<file path="config.mk">
export PLATFORM = asap7
export DESIGN_NAME = arb_grant_sequencer
export DESIGN_NICKNAME = d
export VERILOG_FILES = /design/src/rtl/arb_pkg.sv /design/src/rtl/onehot_enc.sv /design/src/rtl/arb_grant_sequencer.sv
export SDC_FILE = /design/constraint.sdc
export NUM_CORES = 1
export LEC_CHECK = 0
export ABC_CLOCK_PERIOD_IN_PS = 330
export BUFFER_PORTS_ARGS = -buffer_cell BUFx2_ASAP7_75t_R
export CAP_MARGIN = 20
export CORE_MARGIN = 1
export CORE_UTILIZATION = 45
export CORNER = WC
export DETAILED_ROUTE_END_ITERATION = 12
export PLACE_DENSITY = 0.88
export SYNTH_ARGS = -nofsm -noshare
export SYNTH_HDL_FRONTEND = slang
export SYNTH_HIERARCHICAL = 1
export SYNTH_MINIMUM_KEEP_SIZE = 0
export SYNTH_SLANG_ARGS = --single-unit
</file>
<file path="constraint.sdc">
# times in ps, capacitances in fF
create_clock -name i_clk -period 330 [get_ports i_clk]
set_input_delay 33 -clock i_clk [delete_from_list [all_inputs] [get_ports i_clk]]
set_output_delay 33 -clock i_clk [all_outputs]
set_load 1 [all_outputs]
</file>
<file path="src/rtl/arb_pkg.sv">
// ---------------------------------------------------------------------------
// arb_pkg
//
// Shared definitions for the arbiter's downstream consumers.
//
// Contents:
//   MAX_N / IDX_MAX_W  - widest grant vector the helper functions accept
//   seq_state_t        - grant sequencer state encoding
//   onehot_to_idx()    - bit position of the lowest set bit of a vector
//   is_onehot()        - true when exactly one bit of a vector is set
// ---------------------------------------------------------------------------
package arb_pkg;

  // The helpers work on a fixed-width vector so that any requester count
  // up to MAX_N can share them. Callers zero-extend narrower grant vectors.
  localparam int MAX_N     = 32;
  localparam int IDX_MAX_W = $clog2(MAX_N);

  // Sequencer states. The encoding is fixed so that the state is easy to
  // recognise on a waveform.
  typedef enum logic [1:0] {
    IDLE = 2'd0,
    XFER = 2'd1,
    ACK  = 2'd2,
    GAP  = 2'd3
  } seq_state_t;

  // Position of the lowest set bit. The scan runs from the top down so the
  // last assignment made is the lowest position. For a true one-hot input
  // this is simply the position of the single set bit. Returns 0 when no
  // bit is set, so callers must qualify the result with is_onehot().
  function automatic logic [IDX_MAX_W-1:0] onehot_to_idx(
    input logic [MAX_N-1:0] vec
  );
    logic [IDX_MAX_W-1:0] idx;
    idx = '0;
    for (int i = MAX_N - 1; i >= 0; i--) begin
      if (vec[i]) begin
        idx = i[IDX_MAX_W-1:0];
      end
    end
    return idx;
  endfunction

  // True when exactly one bit is set. Zero and multi-hot both return 0.
  function automatic logic is_onehot(
    input logic [MAX_N-1:0] vec
  );
    int unsigned ones;
    ones = 0;
    for (int i = 0; i < MAX_N; i++) begin
      if (vec[i]) begin
        ones++;
      end
    end
    return (ones == 1);
  endfunction

endpackage

</file>
<file path="src/rtl/onehot_enc.sv">
// ---------------------------------------------------------------------------
// onehot_enc
//
// Turns an N-bit grant vector into a requester index and classifies it.
//
// Parameters:
//   N   - width of the one-hot vector (2..MAX_N)
//   IW  - width of the encoded index
//
// Ports:
//   i_onehot  in   N   vector to encode
//   o_idx     out  IW  position of the set bit (lowest set bit if multi-hot)
//   o_valid   out  1   exactly one bit set
//   o_multi   out  1   more than one bit set
// ---------------------------------------------------------------------------
module onehot_enc
  import arb_pkg::*;
#(
  parameter int N  = 2,
  parameter int IW = $clog2(N)
) (
  input  logic [N-1:0]  i_onehot,
  output logic [IW-1:0] o_idx,
  output logic          o_valid,
  output logic          o_multi
);

  logic [MAX_N-1:0] w_paddedVec;

  // Widen to the package helper width; the upper bits are always zero.
  assign w_paddedVec = MAX_N'(i_onehot);

  // Index and classification are pure combinational decode. A vector that
  // has bits set but is not one-hot is, by elimination, multi-hot.
  assign o_idx   = IW'(onehot_to_idx(w_paddedVec));
  assign o_valid = is_onehot(w_paddedVec);
  assign o_multi = (|i_onehot) & ~o_valid;

endmodule

</file>
<file path="src/rtl/arb_grant_sequencer.sv">
// ---------------------------------------------------------------------------
// arb_grant_sequencer
//
// Takes the arbiter's one-hot grant, latches the winner and drives that
// requester's burst onto a shared valid/ready bus. A completed burst is
// answered with a one-cycle o_ack_out pulse, followed by one quiet cycle
// so that the arbiter always sees a falling edge on its ack input.
//
// Parameters:
//   N   - number of requesters (>= 2, matches the arbiter)
//   DW  - data width per requester and of the bus
//   LW  - burst length field width; a burst is len+1 beats
//
// Ports:
//   i_clk          in   1     rising-edge clock
//   i_rst_n        in   1     asynchronous active-low reset
//   i_grant        in   N     one-hot grant from the arbiter, 0 = no winner
//   i_req_data     in   N*DW  per-requester current beat, slice i*DW +: DW
//   i_req_len      in   N*LW  per-requester burst length - 1
//   o_bus_valid    out  1     beat valid
//   o_bus_data     out  DW    beat data
//   o_bus_src      out  IW    index of the requester owning the burst
//   o_bus_last     out  1     final beat of the burst
//   i_bus_ready    in   1     target accepts the beat
//   o_beat_taken   out  N     one-hot, beat of requester i accepted
//   o_done         out  N     one-hot pulse, burst of requester i finished
//   o_ack_out      out  1     one-cycle pulse per completed burst
//   o_busy         out  1     sequencer is not idle
//   o_grant_err    out  1     one-cycle pulse, multi-hot grant seen in IDLE
// ---------------------------------------------------------------------------
module arb_grant_sequencer
  import arb_pkg::*;
#(
  parameter int N  = 2,
  parameter int DW = 8,
  parameter int LW = 4,
  localparam int IW = $clog2(N)
) (
  input  logic            i_clk,
  input  logic            i_rst_n,
  input  logic [N-1:0]    i_grant,
  input  logic [N*DW-1:0] i_req_data,
  input  logic [N*LW-1:0] i_req_len,
  output logic            o_bus_valid,
  output logic [DW-1:0]   o_bus_data,
  output logic [IW-1:0]   o_bus_src,
  output logic            o_bus_last,
  input  logic            i_bus_ready,
  output logic [N-1:0]    o_beat_taken,
  output logic [N-1:0]    o_done,
  output logic            o_ack_out,
  output logic            o_busy,
  output logic            o_grant_err
);

  seq_state_t    r_state;
  logic [IW-1:0] r_idx;
  logic [LW-1:0] r_lenQ;
  logic [LW-1:0] r_beatCnt;
  logic          r_busValid;
  logic          r_ackOut;
  logic [N-1:0]  r_done;
  logic          r_grantErr;

  logic [IW-1:0] w_grantIdx;
  logic          w_grantValid;
  logic          w_grantMulti;
  logic          w_beatAccept;
  logic          w_lastBeat;
  logic [N-1:0]  w_idxOneHot;

  // Decode the incoming grant. Only consulted while idle; later changes of
  // the grant cannot disturb a burst already in progress.
  onehot_enc #(
    .N  (N),
    .IW (IW)
  ) u_grantEnc (
    .i_onehot (i_grant),
    .o_idx    (w_grantIdx),
    .o_valid  (w_grantValid),
    .o_multi  (w_grantMulti)
  );

  // A beat moves when the bus handshake completes; it is the last one when
  // the beat counter has caught up with the latched length.
  assign w_beatAccept = r_busValid & i_bus_ready;
  assign w_lastBeat   = r_busValid & (r_beatCnt == r_lenQ);

  // One-hot form of the latched owner, shared by the beat and done pulses.
  always_comb begin
    w_idxOneHot        = '0;
    w_idxOneHot[r_idx] = 1'b1;
  end

  // Sequencer FSM. Entering XFER latches owner and length so the burst is
  // self-contained. The final accepted beat goes straight to ACK with the
  // ack/done pulses already registered, then GAP forces ack low for a cycle
  // before the grant is looked at again. Reset abandons any burst silently.
  always_ff @(posedge i_clk or negedge i_rst_n) begin
    if (!i_rst_n) begin
      r_state    <= IDLE;
      r_idx      <= '0;
      r_lenQ     <= '0;
      r_beatCnt  <= '0;
      r_busValid <= 1'b0;
      r_ackOut   <= 1'b0;
      r_done     <= '0;
      r_grantErr <= 1'b0;
    end else begin
      r_ackOut   <= 1'b0;
      r_done     <= '0;
      r_grantErr <= 1'b0;
      case (r_state)
        IDLE: begin
          if (w_grantValid) begin
            r_idx      <= w_grantIdx;
            r_lenQ     <= i_req_len[w_grantIdx*LW +: LW];
            r_beatCnt  <= '0;
            r_busValid <= 1'b1;
            r_state    <= XFER;
          end else if (w_grantMulti) begin
            r_grantErr <= 1'b1;
          end
        end
        XFER: begin
          if (w_beatAccept) begin
            r_beatCnt <= r_beatCnt + 1'b1;
            if (w_lastBeat) begin
              r_busValid <= 1'b0;
              r_ackOut   <= 1'b1;
              r_done     <= w_idxOneHot;
              r_state    <= ACK;
            end
          end
        end
        ACK: begin
          r_state <= GAP;
        end
        GAP: begin
          r_state <= IDLE;
        end
        default: begin
          r_state <= IDLE;
        end
      endcase
    end
  end

  // Bus data follows the owner's current beat; it is forced to zero when no
  // beat is offered so the shared bus stays quiet between bursts.
  assign o_bus_valid  = r_busValid;
  assign o_bus_data   = r_busValid ? i_req_data[r_idx*DW +: DW] : '0;
  assign o_bus_src    = r_idx;
  assign o_bus_last   = w_lastBeat;
  assign o_beat_taken = w_beatAccept ? w_idxOneHot : '0;
  assign o_done       = r_done;
  assign o_ack_out    = r_ackOut;
  assign o_busy       = (r_state != IDLE);
  assign o_grant_err  = r_grantErr;

endmodule
</file>
Yosys cells after proc, flatten, opt, wreduce, memory -nomap -nowiden:

Index checks and enable logic that the tools add are counted.
Widths: inputs -> output; s select.

* register bits: 16
* bits in latches: 0
* bits in writable memories: 0
* bits in read-only memories: 0
* input bits: 29
* output and inout bits: 18
* word-level logic and storage cells: 63
* memories kept: 0

* add/subtract/negate cells: 2
* multiply operators: 0
* div/mod/pow operators: 0
* $lt $le $gt $ge: 2
* equal/unequal tests: 8
* shift-type cells: 2
* muxes and demuxes: 28
* bitwise logic cells: 4
* reduce and logical (&&, ||, !) cells: 9

Operators with widths (number)
* $eq 32x1->1 const B: 1
* $mux 32: 1
* $shiftx 16x5->8: 1
* $mux 2: 7
* $mux 1: 13
* $mux 4: 2
* $mux 8: 1
* $pmux 2 s4: 1
* $pmux 4 s2: 1
* $shiftx 8x4->4: 1
* $reduce_and 3->1: 2
* $add 4x1->4 const B: 1
* $eq 2x2->1 const B: 2
* $eq 4x4->1: 1
* $ne 2x2->1 const B: 2
* $reduce_and 4->1: 1
* $reduce_bool 2->1: 2
* $and 1x1->1: 3
* $add 1x1->2 const B: 1
* $eq 2x1->1 const B: 1
* $logic_not 2->1: 1
* $lt 1x2->1 const B: 1
* $ne 2x1->1 const B: 1
* $pmux 1 s2: 1
* 6 further kinds: 6

Logic depth before layout (Yosys ltp):

* depth after elaboration: 9
* mapped depth: 6
* mapped depth without buffers: 5

Cells and area by module:

The synthesis kept the hierarchy.

By module, submodules not included
* arb_grant_sequencer: times used 1, cells each 114, area an instance 15.207 µm², sequential area each 6.065 µm²
* onehot_enc: times used 1, cells each 4, area an instance 0.394 µm², sequential area each 0.000 µm²

Worst setup path before layout:

No wires, ideal clock.

* kind: reg2reg
* start: register r_state[1]
* end: register r_beatCnt[2]
* library setup time: 38.7 ps
* arrival: 292.1 ps
* data required time: 291.3 ps
* slack: -0.8 ps
* cell stages (with the launch flop): 5
* path buffers: 0
* clock period less this slack: 330.8 ps
* cell sequence: DFFASRHQNx1 INVx3 OR5x2 XNOR2x1 OAI22x1

* word-level cells in the longest chain between the ends: 3
* elaborated cells between the ends (all ways): 7
* classes of those cells: eq/ne (3); mux (1); reduce/logical (3)

Ends and longest elaborated chain
* start: declaration: line arb_grant_sequencer.sv:56 `seq_state_t r_state;`
* start signal: assignment: line arb_grant_sequencer.sv:101 `r_state <= IDLE;`
* start signal: assignment: line arb_grant_sequencer.sv:120 `r_state <= XFER;`
* start signal: assignment: line arb_grant_sequencer.sv:132 `r_state <= ACK;`
* $eq 2x1->1 or $logic_not 2->1 (tied branches): line arb_grant_sequencer.sv:113 `case (r_state)`
* $ne 2x2->1 (no line), or another cell as far along
* $reduce_and 3->1 (no line)
* end signal: assignment: line arb_grant_sequencer.sv:127 `r_beatCnt <= r_beatCnt + 1'b1;`
* end: declaration: line arb_grant_sequencer.sv:59 `logic [LW-1:0] r_beatCnt;`

Several ways; a longest one is shown, not always the timed one.
A chain may end at the register's enable or synchronous reset.

Final worst setup path:

* start: register r_idx (netlist: o_bus_src)
* end: output port o_bus_data[0]

* word-level cells in the longest chain between the ends: 2

Ends and longest elaborated chain
* start: declaration: line arb_grant_sequencer.sv:57 `logic [IW-1:0] r_idx;`
* start signal: assignment: line arb_grant_sequencer.sv:116 `r_idx <= w_grantIdx;`
* $shiftx 16x5->8: line arb_grant_sequencer.sv:152 `assign o_bus_data = r_busValid ? i_req_data[r_idx*DW +: DW] : '0;`
* $mux 8: line arb_grant_sequencer.sv:152
* end: declaration: line arb_grant_sequencer.sv:45 `output logic [DW-1:0] o_bus_data,`

No other way between the ends.

==> impl_results.md <==
* Status: finished with violations
* Failing checks: negative setup slack
* Crit path DAT at 348 ps
* Clk sinks at 16
* Die area at 62.2 um2
* H-Tree Depth at 1
* M3 Routed Length at 207 um
* DP HPWL at 300 um
* CP cell instances: BUFx3 > AND2x2 > AO21x1 > AND2x2 > BUFx2
* Setup ws final at -51.1 ps
* Min Tclk post-route at 381 ps
* Syn_area_per_cell at 0.132 um2
* Starting Density at 47.2%
* Initial drt markers at 27
* CP max FO at 5
* Clock Path Buffers at 2
* Crit end category: primary output
* Area leader, netlist: DFFASRHQNx1
* CP max stage delay at 110 ps
* Die H at 7.89 um
* Max frequency at 2.62 GHz
* Nets@finish at 238
* Pleak at 257 nW
* GPL Wtd Cong at 0.522
* WHS at 15.6 ps
* WS Path Type: register to primary output
* Root Buffer: BUFx2
* Via count at 1438
* GRT Overall Usage at 8.13%
* First-pass iteration count of the detailed router at 3
* FP Rows at 21
* Hold crit path type: input port to asynchronous set/reset pin
* Port bufs at 46
* Synth-to-layout area growth at 48.6%
* Design area at 23.2 um2
* Top cells by area, synth: DFFASRHQNx1 39%, AND2x2 11%, AO21x1 7.3%, INVx1 4.5%, AND3x1 3.9%
* Placed Area at 21.2 um2
* M2 WL at 114 um
* Fraction of layout cells with a size suffix above 1 at 58.2%
* Async S/R FF share, synth at 100%
* Post-Layout Cell Count at 250
* # diodes at 0
* Tot Pwr at 0.314 mW
* Sequential area share after synthesis at 38.9%
* Count leader, synth: AND2x2
* RSZ-0062 raised after global routing: true
* CTS tree: built
* Vias in the first global route at 1418
* Top cells by count, synth: 20 x AND2x2, 16 x DFFASRHQNx1, 16 x INVx1, 13 x AO21x1, 7 x AND3x1
* Reg2reg start: r_lenQ[1]$_DFFE_PN0P_
* M4 wire length at 40 um
* Max cap viols at 0
* Core Area at 33.1 um2
* PwrDens at 13500 nW/um2
* Crit path launch: o_bus_src$_DFFE_PN0P_
* VDD IR max at 8.16 mV
* First-pass GRT wire length at 621 um
* IO Pins at 47
* Die width at 7.89 um
* Slew Viols, Final at 0
* Distinct cells, synth at 28
* Total gr overflow at 0
* Drt wl/cell at 1.62 um
* Mapped Area at 15.6 um2
* Fin crit share at 115%
* Yosys top cell area share at 38.9%
* Maximum number of pins on one net before global-route repair at 17
* Num CTS Buffers at 3
* Synth warn at 33
* Cell mode on critical path: AND2x2
* Yosys reg bits at 16
* Mapped Cells at 118
* Startpoint Class: register
* Final setup fails at 13
* Rel. slew slack at 67.5%
* Clk Latency, worst-skew pair at 66 ps
* Placed cells at 229
* Routed wire length at 404 um
* Critical Path RT at 297 ps
* Via density at 5.75
* Clock-pin transition on the worst setup and hold timing paths at 45 ps
* Worst clock skew at 5.98 ps
* Worst Max-Slew Pin Slew at 104 ps
* Slowest cell on the critical path: DFFASRHQNx1
* Final hold viol count at 0
* Drc violations at 0
* Final ANT Viol Nets at 0
* Synth Flop Type: DFFASRHQNx1
[cell usage in the layout, fill, tap and decap left out, types with 3 or more instances in the layout]
cell type	count
TIEHIx1	16
AND4x2	3
NAND2x1	4
INVx1	15
OA211x2	4
AOI21x1	4
AO21x1	13
BUFx3	11
AND3x1	6
AND2x2	19
BUFx2	68
XNOR2x2	3
DFFASRHQNx1	16
[metal layers]
metal	vias to the layer above	part of all wire (%)	global-route usage, %
M4	37	9.9	2.43
M3	113	51	17.5
M5	0	10	4.97
M7	-	0	0
M6	0	0	0
M2	743	28	15.0
M1	545	-	-
[cells by family after synthesis]
kind of cell / after synthesis / share of synthesized area [%]
DFF: 16 / 38.9
buffers and inverters: 24 / 9.63
and+or+nand+nor: 43 / 26.3
other: 1 / 0.280
xor gates and xnor gates: 6 / 6.45
AOI/OAI and AO/OA: 28 / 18.5
[report_power, final]
group,leakage [nW],internal (mW),total (mW),switching [mW]
logic,214,0.119,0.208,0.0882
registers,37.0,0.0641,0.0761,0.0120
clock network,6.13,0.0152,0.0296,0.0144
total,257,0.199,0.314,0.115
[final timing paths]
kind | to | slack, ps | depth (start not counted)
setup reg to reg | r_state[1]$_DFFE_PN0P_ | -5 | 5
setup / recovery | o_bus_data[0] | -51 | 5
max in group asynchronous | r_beatCnt[0]$_DFFE_PN0P_ | 281 | 3
hold / removal | r_lenQ[0]$_DFFE_PN0P_ | 16 | 3
hold reg to reg | r_lenQ[2]$_DFFE_PN0P_ | 109 | 2
min in group i_clk | r_lenQ[0]$_DFFE_PN0P_ | 17 | 4
[sequential cells by signal, summed over array words and instances (netlist names)]
name / count
r_lenQ: 4
r_state: 2
o_bus_valid: 1
r_beatCnt: 4
o_ack_out: 1
o_grant_err: 1
o_bus_src: 1
o_done: 2
[per-stage QoR]
| stage | worst slack, ps | TNS (ps) | util [%] |
|---|---|---|---|
| 2_1_floorplan | 1.42 | 0 | - |
| 3_3_place_gp | 12.9 | 0 | 64.2 |
| 3_5_place_dp | 5.65 | 0 | 64.2 |
| 4_1_cts | -46.9 | -406 | 68.9 |
| 5_1_grt | -58.6 | -559 | 70.1 |
| 6_report | -51.1 | -445 | 70.1 |
[cell type report]
type | count | area [um2]
Timing Repair Buffer | 77 | 5.85
Inverter | 17 | 0.816
Sequential cell | 16 | 6.07
Tie cell | 16 | 0.700
Tap cell | 42 | 1.22
Fill cell | 150 | 9.89
Multi-Input combinational cell | 77 | 8.06
Clock buffer | 4 | 0.394
Timing Repair inverter | 1 | 0.0729
[critical path, delay by kind of cell, from the launching register on]
family | cells | cell delay (ps)
AOI/OAI and AO/OA | 1 | 34
buffers and inverters | 2 | 75
DFF | 1 | 110
and+or+nand+nor | 2 | 62
[timing repair]
action	CTS	global route
setup buffers	9	4
hold buffers	2	0
hold endpoints to repair	16	0
setup endpoints to repair	13	15
gates resized for setup	12	5
pin swaps	5	6
cloned	2	0
No activity file was read; power rests on OpenSTA's default activity.
